$ cat src/rtl/note_sequencer_if.sv
// Host/tone-generator side bundle of the melody sequencer: table write port,
// playback control, and the registered playback outputs.
interface note_sequencer_if;
    logic       wr_en;
    logic [3:0] wr_addr;
    logic [2:0] wr_note;
    logic [7:0] wr_dur;
    logic       start;
    logic       stop;
    logic [4:0] len;
    logic [2:0] note;
    logic       busy;
    logic       done;
    logic [3:0] step;

    modport master (
        output wr_en, wr_addr, wr_note, wr_dur, start, stop, len,
        input  note, busy, done, step
    );

    modport slave (
        input  wr_en, wr_addr, wr_note, wr_dur, start, stop, len,
        output note, busy, done, step
    );
endinterface

$ cat src/rtl/note_sequencer.sv
// Steps through a 16-entry (note, duration) table and drives the tone generator's note code.
// Optional NOTE_GAP_EN inserts GAP_TICKS ticks of silence between consecutive entries.
module note_sequencer #(
    parameter int CLK_HZ    = 50000000,
    parameter int TICK_HZ   = 100,
    parameter int GAP_TICKS = 2
) (
    input  logic             clk,
    input  logic             rst,
    note_sequencer_if.slave  bus
);
    localparam int P     = CLK_HZ / TICK_HZ;
    localparam int PRE_W = (P > 1) ? $clog2(P) : 1;
    localparam logic [PRE_W-1:0] PRE_MAX = PRE_W'(P - 1);
`ifdef NOTE_GAP_EN
    localparam int GAP_CYC = GAP_TICKS * P;
    localparam int GAP_W   = (GAP_CYC > 1) ? $clog2(GAP_CYC) : 1;
    localparam logic [GAP_W-1:0] GAP_MAX = GAP_W'(GAP_CYC - 1);
`endif

    typedef enum logic [1:0] {
        S_IDLE = 2'd0,
        S_LOAD = 2'd1,
        S_PLAY = 2'd2
`ifdef NOTE_GAP_EN
        , S_GAP = 2'd3
`endif
    } state_t;

    logic [10:0]      table_r [16];
    state_t           state_r;
    logic [2:0]       note_r;
    logic             busy_r;
    logic             done_r;
    logic [3:0]       step_r;
    logic [4:0]       len_r;
    logic [7:0]       dur_cnt_r;
    logic [PRE_W-1:0] pre_r;
`ifdef NOTE_GAP_EN
    logic [GAP_W-1:0] gap_r;
`endif

    logic [10:0] entry_s;
    logic        last_s;
    logic        len_ok_s;
    logic [3:0]  next_step_s;

    // Melody table write port; deliberately outside reset so contents survive rst.
    always_ff @(posedge clk) begin
        if (bus.wr_en) begin
            table_r[bus.wr_addr] <= {bus.wr_note, bus.wr_dur};
        end
    end

    // Current entry read and end-of-melody / start-acceptance decode.
    always_comb begin
        entry_s     = table_r[step_r];
        last_s      = (({1'b0, step_r}) + 5'd1) == len_r;
        len_ok_s    = (bus.len != 5'd0) && (bus.len <= 5'd16);
        next_step_s = step_r + 4'd1;
    end

    // Playback FSM; step_r doubles as the entry index. Completion and advance
    // are resolved on the same edge that ends an entry, so there is no NEXT state.
    always_ff @(posedge clk or posedge rst) begin
        if (rst) begin
            state_r   <= S_IDLE;
            note_r    <= 3'd0;
            busy_r    <= 1'b0;
            done_r    <= 1'b0;
            step_r    <= 4'd0;
            len_r     <= 5'd0;
            dur_cnt_r <= 8'd0;
            pre_r     <= '0;
`ifdef NOTE_GAP_EN
            gap_r     <= '0;
`endif
        end else begin
            done_r <= 1'b0;
            if ((state_r != S_IDLE) && bus.stop) begin
                state_r <= S_IDLE;
                note_r  <= 3'd0;
                busy_r  <= 1'b0;
            end else begin
                case (state_r)
                    S_IDLE: begin
                        note_r <= 3'd0;
                        if (bus.start && !bus.stop && len_ok_s) begin
                            len_r   <= bus.len;
                            step_r  <= 4'd0;
                            busy_r  <= 1'b1;
                            state_r <= S_LOAD;
                        end
                    end
                    S_LOAD: begin
                        if (entry_s[7:0] == 8'd0) begin
                            if (last_s) begin
                                state_r <= S_IDLE;
                                busy_r  <= 1'b0;
                                done_r  <= 1'b1;
                            end else begin
                                step_r  <= next_step_s;
                            end
                        end else begin
                            note_r    <= entry_s[10:8];
                            dur_cnt_r <= entry_s[7:0];
                            pre_r     <= '0;
                            state_r   <= S_PLAY;
                        end
                    end
                    S_PLAY: begin
                        if (pre_r == PRE_MAX) begin
                            pre_r <= '0;
                            if (dur_cnt_r == 8'd1) begin
                                note_r <= 3'd0;
                                if (last_s) begin
                                    state_r <= S_IDLE;
                                    busy_r  <= 1'b0;
                                    done_r  <= 1'b1;
                                end else begin
`ifdef NOTE_GAP_EN
                                    gap_r   <= '0;
                                    state_r <= S_GAP;
`else
                                    step_r  <= next_step_s;
                                    state_r <= S_LOAD;
`endif
                                end
                            end else begin
                                dur_cnt_r <= dur_cnt_r - 8'd1;
                            end
                        end else begin
                            pre_r <= pre_r + 1'b1;
                        end
                    end
`ifdef NOTE_GAP_EN
                    // Gap is only entered when another entry follows, so it always advances.
                    S_GAP: begin
                        note_r <= 3'd0;
                        if (gap_r == GAP_MAX) begin
                            step_r  <= next_step_s;
                            state_r <= S_LOAD;
                        end else begin
                            gap_r <= gap_r + 1'b1;
                        end
                    end
`endif
                    default: begin
                        state_r <= S_IDLE;
                        note_r  <= 3'd0;
                        busy_r  <= 1'b0;
                    end
                endcase
            end
        end
    end

    assign bus.note = note_r;
    assign bus.busy = busy_r;
    assign bus.done = done_r;
    assign bus.step = step_r;
endmodule

$ cat src/flat_wrapper.sv
// flat-port wrapper written by rule: the top's interface ports become plain ports
module note_sequencer_flat 
#(
    parameter int CLK_HZ    = 50000000,
    parameter int TICK_HZ   = 100,
    parameter int GAP_TICKS = 2
)
  (clk, rst, bus_wr_en, bus_wr_addr, bus_wr_note, bus_wr_dur, bus_start, bus_stop, bus_len, bus_note, bus_busy, bus_done, bus_step);
  note_sequencer_if bus_i ();
  input  logic clk;
  input  logic rst;
  input wire logic [$bits(bus_i.wr_en)-1:0] bus_wr_en;
  input wire logic [$bits(bus_i.wr_addr)-1:0] bus_wr_addr;
  input wire logic [$bits(bus_i.wr_note)-1:0] bus_wr_note;
  input wire logic [$bits(bus_i.wr_dur)-1:0] bus_wr_dur;
  input wire logic [$bits(bus_i.start)-1:0] bus_start;
  input wire logic [$bits(bus_i.stop)-1:0] bus_stop;
  input wire logic [$bits(bus_i.len)-1:0] bus_len;
  output wire logic [$bits(bus_i.note)-1:0] bus_note;
  output wire logic [$bits(bus_i.busy)-1:0] bus_busy;
  output wire logic [$bits(bus_i.done)-1:0] bus_done;
  output wire logic [$bits(bus_i.step)-1:0] bus_step;
  assign bus_i.wr_en = bus_wr_en;
  assign bus_i.wr_addr = bus_wr_addr;
  assign bus_i.wr_note = bus_wr_note;
  assign bus_i.wr_dur = bus_wr_dur;
  assign bus_i.start = bus_start;
  assign bus_i.stop = bus_stop;
  assign bus_i.len = bus_len;
  assign bus_note = bus_i.note;
  assign bus_busy = bus_i.busy;
  assign bus_done = bus_i.done;
  assign bus_step = bus_i.step;
  note_sequencer #(.CLK_HZ(CLK_HZ), .TICK_HZ(TICK_HZ), .GAP_TICKS(GAP_TICKS)) u_core (.clk(clk), .rst(rst), .bus(bus_i));
endmodule
$ cat config.mk
export PLATFORM = asap7
export DESIGN_NAME = note_sequencer_flat
export DESIGN_NICKNAME = d
export VERILOG_FILES = /design/src/rtl/note_sequencer_if.sv /design/src/rtl/note_sequencer.sv /design/src/flat_wrapper.sv
export SDC_FILE = /design/constraint.sdc
export NUM_CORES = 1
export LEC_CHECK = 0
export BUFFER_PORTS_ARGS = -buffer_cell BUFx2_ASAP7_75t_R
export CORE_UTILIZATION = 55
export CORNER = TC
export CTS_BUF_LIST = BUFx4_ASAP7_75t_R BUFx8_ASAP7_75t_R BUFx16f_ASAP7_75t_R
export CTS_CLUSTER_DIAMETER = 30
export DETAILED_ROUTE_END_ITERATION = 10
export HOLD_SLACK_MARGIN = 2.0
export PLACE_DENSITY_LB_ADDON = 0.25
export SLEW_MARGIN = 5
export SYNTH_ARGS = -nofsm -noshare
export SYNTH_HDL_FRONTEND = slang
export SYNTH_SLANG_ARGS = --single-unit
$ cat constraint.sdc
# times in ps, capacitances in fF
create_clock -name clk -period 490 [get_ports clk]
set_input_delay 24.5 -clock clk [delete_from_list [all_inputs] [get_ports clk]]
set_output_delay 24.5 -clock clk [all_outputs]
set_load 5 [all_outputs]
==> results by group, run 1 <==
Placed design
  – DPL Wire Length: about 2000 µm
  – Placed insts: ~1,400
  – IO buf count: 33
  – Pre-CTS WS: 42.9 ps
  – Placed cell areas: ~160 µm²
  – Placer Congestion: 0.573

GRT
  – First-pass GRT wire length: about 5000 µm
  – Vias in the first global route: 9,802
  – Largest net degree at the start of global routing: 65
  – GRT overflow: 0
  – Total track usage: between 10% and 20%

Final layout
  – Utilization after layout: about three fifths
  – Share of cells above drive strength 1: between 30% and 40%
  – Fin area: about 170 µm²
  – Area grow syn2layout: 7.84%
  – Most frequent cells in the layout: DFFHQNx1, AO21x1, NAND2x1
  – Commonest non-fill, non-tap cell in the layout: DFFHQNx1
  – Nets: ~1,300
  – Antenna Cells: 0
  – Layout Cells excl Fill: approximately 1,500

Synth
  – Synth cell types: 37
  – Yosys warns: 1
  – Synthesized flop and latch total: 219
  – Mapped Area: about 160 µm²
  – Post-Syn Area per Cell: between 0.1 and 0.15 µm²
  – Post-synth ARST share: roughly 20%
  – Seq/Total Area, Yosys: about 42%
  – Post-synth top flop: DFFHQNx1
  – Syn Inst Count: between 1,000 and 1,500

Floorplanning
  – Row count: 63
  – Chip Height: ~19 µm
  – I/O pin total: 34
  – Initial Utilization: between 50 and 60%
  – Core ar.: slightly below 300 µm²
  – Die W: 19.1 µm
  – Die ar.: ~360 µm²

Power
  – Pint: about 1.4 mW
  – Switching Fraction: 32.8%
  – Max rail drop VDD: between 3 and 4 mV
  – Switch Pwr: approximately 0.68 mW
  – Clock Power Share: about a fifth
  – Part of the power in registers: about two fifths
  – Power share of the combinational group: about two fifths
  – Power density over cell area: between 10,000 and 15,000 nW/µm²
  – Leakage: 139 nW

Timing
  – Relative slew slack: between 20% and 30%
  – Setup TNS: 0 ps
  – Least-Margin Pin Slew: ~240 ps
  – Max frequency: 2190 MHz
  – Clk_skew: 8.23 ps
  – RSZ-0062 raised after global routing: false
  – Fin crit period: about 460 ps
  – Max-slew violations: 0
  – Setup WS post-layout: approximately 34 ps
  – Fin. Hold Viols: 0
  – Final period util: between 90 and 100%
  – Setup-failing EPs final: 0

Drt
  – Drt wl/cell: roughly 2.2 µm
  – Remaining DRCs: 0
  – Drt pass-1 iters: 4
  – DRT iter0 DRCs: ~180
  – M2 Routed Length: roughly 1300 µm
  – M3 routed WL: about 1600 µm
  – Vias: 11,234
  – WL final: between 3000 and 4000 µm
  – WL M4: between 200 and 300 µm
  – Routed Antenna Nets: 0
  – Vias per cell: between 7 and 8
  – Top layer in use: M5

Setup path
  – Critical path fanouts, max: 64
  – Slowest CP cell: DFFASRHQNx1
  – CP max stage delay: between 60 and 70 ps
  – Setup Crit Path Kind: flop to flop
  – WP data required: about 560 ps
  – Most used cell, CP: AO21x1
  – Crit-path cells: BUFx6f -> NOR2x1 -> AO21x1 -> AO32x1 -> OA21x2 -> OR3x1 -> OR5x1 -> BUFx3 -> AO21x1 -> OAI22x1
  – Crit end category: flop
  – CP Launch Type: flop
  – Data arrival, critical path: ~530 ps

Clock tree
  – H-tree depth: 1
  – Root Driver: BUFx4
  – Postcts setup bufs: 0
  – CTS Buffer Depth: 3
  – Reg clk slew, reported paths: ~16 ps
  – Clock Latency Late Sink: approximately 100 ps
  – CTS tree: done
  – CTS Buf Count: 27
  – TritonCTS Sinks: 219

Worst hold path
  – Hold WC Path Type: input port to flop

Run
  – Max-cap viol count: 0

Outcome
  – Status: completed
## cells in the mapped netlist, drive strengths merged (3+ instances only)
cell | n | area share, %
AO21 | 166 | 9.0
DFFASRHQN | 43 | 10
OA211 | 39 | 2.8
NOR2 | 108 | 5.9
OAI21 | 33 | 2.4
NAND2 | 146 | 7.9
AND5 | 5 | 0.36
INV | 69 | 1.9
OR5 | 5 | 0.36
OR3 | 40 | 2.2
OA21 | 136 | 8.6
AOI21 | 8 | 0.58
OR2 | 19 | 1.0
AOI22 | 11 | 1.0
AO32 | 3 | 0.22
AO33 | 3 | 0.27
BUF | 93 | 4.3
DFFHQN | 176 | 32
OAI22 | 7 | 0.63
OA22 | 4 | 0.36
AND3 | 30 | 1.6
AO22 | 8 | 0.65
AND4 | 11 | 0.70
AND2 | 64 | 3.5
OR4 | 4 | 0.25
## registers in the layout, indices dropped and copies added (netlist names)
signal,cells
u_core.table_r,176
u_core.pre_r,19
u_core.dur_cnt_r,8
u_core.len_r,5
u_core.bus.step,4
u_core.bus.note,3
u_core.state_r,2
u_core.bus.busy,1
u_core.bus.done,1
## critical path: cells and delay by family (launching register included)
kind	cells	cell delay, ps
AOI/OAI and AO/OA	5	138
and+or+nand+nor	3	115
DFF	1	67
buffers and inverters	2	91
## stage by stage
stage          power (mW)  hold WS, ps
2_1_floorplan        1.57         30.6
3_3_place_gp         1.64         51.7
3_5_place_dp         1.65         52.5
4_1_cts              2.08         2.24
5_1_grt              2.14         3.39
6_report             2.08         7.45
## power groups by stage
stage	registers, mW	clock network [mW]	logic, mW
after CTS	0.849	0.428	0.802
final	0.849	0.425	0.805
after detailed placement	0.862	0	0.789
after global routing	0.858	0.445	0.841
after floorplan	0.846	0	0.728
after global placement	0.863	0	0.781
## repair_timing
| action | 4_1_cts | 5_1_grt |
|---|---|---|
| hold buffers | 46 | 1 |
| hold endpoints to repair | 233 | 2 |
| gates resized for setup | 0 | 0 |
## final timing paths
kind / startpoint / end / slack, ps / cells past startpoint
min in group asynchronous: rst / u_core.len_r[3]$_DFFE_PP0P_ / 16 / 6
min: bus_wr_addr[2] / u_core.table_r[6][6]$_DFFE_PP_ / 7 / 4
max: u_core.bus.step[0]$_DFFE_PP0P_ / u_core.bus.step[3]$_DFFE_PP0P_ / 34 / 10
min reg2reg: u_core.table_r[9][3]$_DFFE_PP_ / u_core.table_r[9][3]$_DFFE_PP_ / 53 / 1
max reg2reg: u_core.bus.step[0]$_DFFE_PP0P_ / u_core.bus.step[3]$_DFFE_PP0P_ / 34 / 10
max in group asynchronous: rst / u_core.bus.step[1]$_DFFE_PP0P_ / 429 / 6
## kinds of logic after synthesis
group | Yosys count | share of synthesized area [%]
other cells | 1 | 0.0272
compound gates | 424 | 27.3
xor+xnor | 3 | 0.299
flops | 219 | 42.1
simple gates | 435 | 24.1
buf+inv | 162 | 6.17
## final cells by class
class | count | area, µm²
clock inverters | 2 | 0.131
repair buffers | 97 | 7.49
tie cells | 43 | 1.88
fillers | 1535 | 117
inverters | 69 | 3.05
multi-input cells | 862 | 83.2
well taps | 126 | 3.67
flip-flops and latches | 219 | 67.6
clock buffers | 42 | 6.33
## per-layer routing
layer,track usage [%],vias up
M2,25.5,6237
M4,1.59,61
M3,22.2,595
M6,0,0
M1,-,4341
M7,0,-
M5,1.62,0
Power figures use the tool's default switching activity.
==> inputs of run 2 (changes only) <==
- CORE_UTILIZATION: 55 -> 56
- clock period: 490 -> 410 ps (I/O delays scaled with it)
==> results by group, run 2 (synthesized netlist as in run 1, its figures left out) <==
Outcome
  – Status: finished, violations left
  – Failing checks: negative setup slack

Floorplanning
  – Initial Utilization: 56.8%
  – Row count: between 60 and 70
  – Die ar.: around 360 µm²
  – Core ar.: approximately 280 µm²
  – Chip Height: ~19 µm
  – I/O pin total: 34
  – Die W: 18.9 µm

Setup path
  – CP max stage delay: approximately 70 ps
  – Critical path fanouts, max: 50
  – CP Launch Type: flop
  – Setup Crit Path Kind: flop to flop
  – Data arrival, critical path: 498 ps
  – Crit Reg-Reg Startpoint: u_core.bus.step[0]$_DFFE_PP0P_
  – Crit-path cells: BUFx10 -> AND2x2 -> AO21x1 -> AOI22x1 -> AND3x1 -> OR4x1 -> OR5x1 -> BUFx6f -> OA21x2 -> OAI22x1
  – Slowest CP cell: DFFASRHQNx1
  – Crit path from: u_core.bus.step[0]$_DFFE_PP0P_
  – WP data required: approximately 500 ps
  – Crit end category: flop

Clock tree
  – Root Driver: BUFx4
  – CTS tree: done
  – CTS Buf Count: 27
  – Clock Latency Late Sink: between 100 and 150 ps
  – TritonCTS Sinks: between 200 and 250
  – H-tree depth: 1
  – Reg clk slew, reported paths: between 15 and 20 ps
  – CTS Buffer Depth: 3

Power
  – Power density over cell area: around 14,000 nW/µm²
  – Final Power: roughly 2.6 mW
  – Leakage: 154 nW
  – Max rail drop VDD: ~4.6 mV

Placed design
  – IO buf count: 33
  – DPL Wire Length: 2210 µm
  – Placed cell areas: 169 µm²
  – Placer Congestion: ~0.61

Drt
  – M3 routed WL: 1690 µm
  – Drt wl/cell: between 2 and 2.5 µm
  – Vias per cell: 7.36
  – Vias: approximately 11,000
  – M2 Routed Length: 1260 µm
  – WL M4: about 260 µm
  – DRT iter0 DRCs: around 330
  – Routed Antenna Nets: 0
  – WL final: 3290 µm
  – Remaining DRCs: 0
  – Drt pass-1 iters: 4

Timing
  – RSZ-0062 raised after global routing: true
  – Setup WS post-layout: -12.0 ps
  – Final hold slack: roughly 4.6 ps
  – Setup TNS: -143 ps
  – Final period util: 103%
  – Clk_skew: around 9.0 ps
  – Fin crit period: approximately 420 ps
  – Least-Margin Pin Slew: around 220 ps
  – Max frequency: roughly 2400 MHz
  – Fin. Hold Viols: 0
  – Setup-failing EPs final: 29
  – Relative slew slack: between 30 and 40%
  – Max-slew violations: 0

Final layout
  – Reg area: 67.6 µm²
  – Antenna Cells: 0
  – Utilization after layout: 64.2%
  – Most frequent cells in the layout: DFFHQNx1, AO21x1, NAND2x1
  – Biggest register: u_core.table_r
  – Nets: approximately 1,400
  – Biggest regs: u_core.table_r: 176 flops, u_core.pre_r: 19 flops, u_core.dur_cnt_r: 8 flops
  – Area taken by multi-input logic gates: between 80 and 90 µm²
  – Area grow syn2layout: 12.9%
  – Share of cells above drive strength 1: 35.1%
  – Commonest non-fill, non-tap cell in the layout: DFFHQNx1
  – Max reg flops: between 150 and 200
  – Fin area: 182 µm²
  – Filler cells: roughly 1,500

Run
  – Max-cap viol count: 0

Worst hold path
  – Min-delay src: bus_wr_note[1]
  – Hold WC Path Type: input port to flop

GRT
  – Largest net degree at the start of global routing: 51
  – Total track usage: approximately 11%
  – Vias in the first global route: roughly 11,000
  – GRT overflow: 0
  – First-pass GRT wire length: about 5200 µm
[run 2: layer usage]
| metal | vias up | part of all wire, % | GRT usage, % |
|---|---|---|---|
| M1 | 4497 | - | - |
| M2 | 6253 | 38 | 25.5 |
| M6 | 2 | 0 | 0 |
| M4 | 55 | 8.0 | 1.77 |
| M5 | 2 | 2.3 | 1.91 |
| M3 | 517 | 51 | 24.0 |
| M7 | - | 0.061 | 0 |
[run 2: report_power, final]
group          switching, mW  internal [mW]  total, mW  leakage [nW]
logic                  0.494          0.578       1.07          97.6
registers              0.134          0.871       1.01          47.1
clock network          0.238          0.308      0.546          9.41
[run 2: timing repair]
action / 4_1_cts / 5_1_grt
pin swaps: 5 / 0
setup buffers: 0 / 1
cloned: 0 / 0
resized for setup: 1 / 3
hold buffers: 76 / 1
endpoints found under the setup margin: 15 / 38
hold endpoints to repair: 213 / 3
[run 2: worst paths after layout]
| kind | to | slack (ps) | cells past startpoint |
|---|---|---|---|
| min in group asynchronous | u_core.len_r[4]$_DFFE_PP0P_ | 24 | 7 |
| worst min register to register | u_core.table_r[9][3]$_DFFE_PP_ | 54 | 1 |
| worst max register to register | u_core.bus.note[2]$_DFFE_PP0P_ | -12 | 10 |
| max in group asynchronous | u_core.pre_r[16]$_DFFE_PP0P_ | 347 | 7 |
| worst max-delay path | u_core.bus.note[2]$_DFFE_PP0P_ | -12 | 10 |
| worst min-delay path | u_core.table_r[1][9]$_DFFE_PP_ | 5 | 4 |
[run 2: worst max-delay path: cells and delay by family (launching register included)]
kind / cells / cell delay [ps]
buf+inv: 2 / 76
compound gates: 4 / 80
simple gates: 4 / 157
flops: 1 / 70
[run 2: stage by stage]
step                      cells  worst slack (ps)
after floorplan            1286             -15.7
after global placement     1412             -3.75
after detailed placement   1412             -5.36
after CTS                  1536             -7.61
after global routing       1538             -20.3
final                      1538             -12.0
[run 2: layout make-up]
class                      instances  area share (%)
clock buffer                      39            3.56
clock inverter                     9           0.353
inverter                          69            1.69
multi-input combinational        862            45.9
sequential                       219            37.2
tap                              124            1.99
tie                               43            1.04
timing repair buffer             173            8.24
==> inputs of run 3 (changes only) <==
- SLEW_MARGIN: 5 -> 20
- clock period: 410 -> 360 ps (I/O delays scaled with it)
==> results by group, run 3 (synthesized netlist as in run 1, its figures left out) <==
Drt
  – Routed Antenna Nets: 0
  – Remaining DRCs: 0
  – M3 routed WL: 1750 µm
  – DRT iter0 DRCs: between 200 and 250
  – Drt pass-1 iters: 4
  – M2 Routed Length: 1270 µm
  – Vias per cell: around 7.4
  – Vias: about 12,000
  – Drt wl/cell: around 2.2 µm
  – WL final: ~3400 µm
  – WL M4: 304 µm

Power
  – Power share of the combinational group: around 42%
  – Max rail drop VDD: between 4 and 5 mV
  – Part of the power in registers: 38.4%
  – Clock Power Share: a little under a fifth
  – Switch Pwr: 0.972 mW
  – Pint: slightly below 2 mW
  – Switching Fraction: between 30% and 40%
  – Power density over cell area: between 15,000 and 20,000 nW/µm²
  – Leakage: between 150 and 200 nW

Setup path
  – WP data required: approximately 440 ps
  – Crit end category: flop
  – Setup Crit Path Kind: flop to flop
  – Most used cell, CP: BUFx6f
  – Crit-path cells: BUFx3 -> BUFx12 -> AND2x4 -> AO21x1 -> AOI22x1 -> AND3x1 -> OR4x1 -> OR5x1 -> BUFx6f -> NOR2x2 -> BUFx6f -> OA21x2
  – Data arrival, critical path: approximately 510 ps
  – Slowest CP cell: DFFASRHQNx1
  – CP Launch Type: flop
  – Critical path fanouts, max: 32
  – CP max stage delay: 62 ps

Final layout
  – Reg area: just under 70 µm²
  – Commonest non-fill, non-tap cell in the layout: DFFHQNx1
  – Most frequent cells in the layout: DFFHQNx1, AO21x1, NAND2x1
  – Filler cells: about 1,500
  – Nets: roughly 1,400
  – Area grow syn2layout: 14.2%
  – Fin area: between 150 and 200 µm²
  – Max reg flops: about 180
  – Layout Cells excl Fill: ~1,600
  – Biggest register: u_core.table_r
  – Biggest regs: u_core.table_r: 176 flops, u_core.pre_r: 19 flops, u_core.dur_cnt_r: 8 flops
  – Antenna Cells: 0
  – Area taken by multi-input logic gates: ~83 µm²
  – Share of cells above drive strength 1: 36.3%

Placed design
  – DPL Wire Length: ~2200 µm
  – IO buf count: 33
  – Placed insts: ~1,400
  – Placed cell areas: 170 µm²
  – Placer Congestion: 0.565

Outcome
  – Status: finished, violations left
  – Failing checks: negative setup slack

Run
  – Max-cap viol count: 0

GRT
  – Total track usage: 11.3%
  – Vias in the first global route: 10,533
  – First-pass GRT wire length: between 5000 and 6000 µm
  – GRT overflow: 0
  – Largest net degree at the start of global routing: between 40 and 50

Floorplanning
  – Chip Height: between 15 and 20 µm
  – Die ar.: between 300 and 400 µm²
  – Die W: 18.9 µm
  – I/O pin total: 34
  – Initial Utilization: between 50 and 60%
  – Row count: 62
  – Core ar.: between 200 and 300 µm²

Clock tree
  – H-tree depth: 1
  – Reg clk slew, reported paths: roughly 16 ps
  – CTS Buffer Depth: 3
  – CTS Buf Count: 27
  – Root Driver: BUFx4
  – Clock Latency Late Sink: between 100 and 150 ps
  – TritonCTS Sinks: roughly 220
  – CTS tree: done

Timing
  – Least-Margin Pin Slew: about 210 ps
  – Final period util: 119%
  – Fin. Hold Viols: 0
  – Max frequency: roughly 2300 MHz
  – Fin crit period: around 430 ps
  – RSZ-0062 raised after global routing: true
  – Setup-failing EPs final: 38
  – Max-slew violations: 0
  – Setup WS post-layout: -69.7 ps
  – Relative slew slack: 35.2%
  – Clk_skew: between 10 and 15 ps

Worst hold path
  – Hold WC Path Type: input port to flop
## run 3: cell count changes in the layout (fill, tap and decap cells not counted), moves of 2 or more
| cell | before | now |
|---|---|---|
| AND2x2 | 63 | 61 |
| AND2x4 | 1 | 3 |
| INVx3 | 5 | 2 |
| BUFx3 | 41 | 72 |
| BUFx4 | 7 | 12 |
| BUFx8 | 31 | 27 |
| BUFx6f | 19 | 17 |
| INVx2 | 6 | 3 |
## run 3: layout make-up
type | count | share of cell area, %
Clock inverter | 4 | 0.167
Tie cell | 43 | 1.02
Inverter | 69 | 1.69
Sequential cell | 219 | 36.8
Timing Repair Buffer | 202 | 9.56
Multi-Input combinational cell | 862 | 45.5
Clock buffer | 39 | 3.24
Tap cell | 124 | 1.97
## run 3: through the flow
| step | utilization [%] | power, mW | setup slack [ps] | TNS [ps] | hold WS, ps |
|---|---|---|---|---|---|
| final | 64.9 | 2.95 | -69.7 | -2384 | 3.36 |
| after global routing | 64.9 | 3.04 | -74.9 | -2597 | 3.49 |
| after CTS | 64.7 | 2.94 | -58.2 | -2008 | 2.19 |
| after detailed placement | 60.2 | 2.34 | -59.4 | -2024 | 47.4 |
| after global placement | 60.2 | 2.33 | -54.5 | -1847 | 46.8 |
| after floorplan | - | 2.16 | -65.2 | -871 | 24.1 |
## run 3: power by group through the flow
stage | combinational [mW] | sequential [mW] | clock [mW]
after floorplan | 1.01 | 1.15 | 0
after global placement | 1.17 | 1.15 | 0
after detailed placement | 1.18 | 1.15 | 0
after CTS | 1.24 | 1.13 | 0.569
after global routing | 1.30 | 1.14 | 0.594
final | 1.25 | 1.13 | 0.567
## run 3: worst max-delay path, delay by kind of cell (launching register included)
kind | cells | cell delay [ps]
AOI/OAI and AO/OA | 3 | 52
buffers and inverters | 4 | 105
DFF | 1 | 62
and+or+nand+nor | 5 | 170
## run 3: layer usage
layer / track usage (%) / vias up / part of all wire, %
M1: - / 4550 / -
M2: 26.1 / 6306 / 37
M3: 24.6 / 590 / 51
M4: 2.14 / 72 / 8.9
M5: 1.84 / 0 / 2.2
M6: 0 / 0 / 0
M7: 0 / - / 0
## run 3: path summary, 6_finish.rpt
| kind | slack (ps) | depth (start not counted) | endpoint | start |
|---|---|---|---|---|
| hold reg to reg | 54 | 1 | u_core.table_r[9][3]$_DFFE_PP_ | u_core.table_r[9][3]$_DFFE_PP_ |
| setup / recovery | -70 | 12 | u_core.pre_r[12]$_DFFE_PP0P_ | u_core.bus.step[0]$_DFFE_PP0P_ |
| hold / removal | 3 | 4 | u_core.table_r[13][9]$_DFFE_PP_ | bus_wr_note[1] |
| setup reg to reg | -70 | 12 | u_core.pre_r[12]$_DFFE_PP0P_ | u_core.bus.step[0]$_DFFE_PP0P_ |
| max in group asynchronous | 310 | 6 | u_core.pre_r[16]$_DFFE_PP0P_ | rst |
| min in group asynchronous | 8 | 6 | u_core.len_r[3]$_DFFE_PP0P_ | rst |
## run 3: what timing repair did
item,in CTS,in global routing
gates cloned,2,1
hold endpoints to repair,235,12
setup buffers,7,0
pin swaps,0,2
setup endpoints to repair,38,38
resized for setup,13,6
hold buffers,73,2
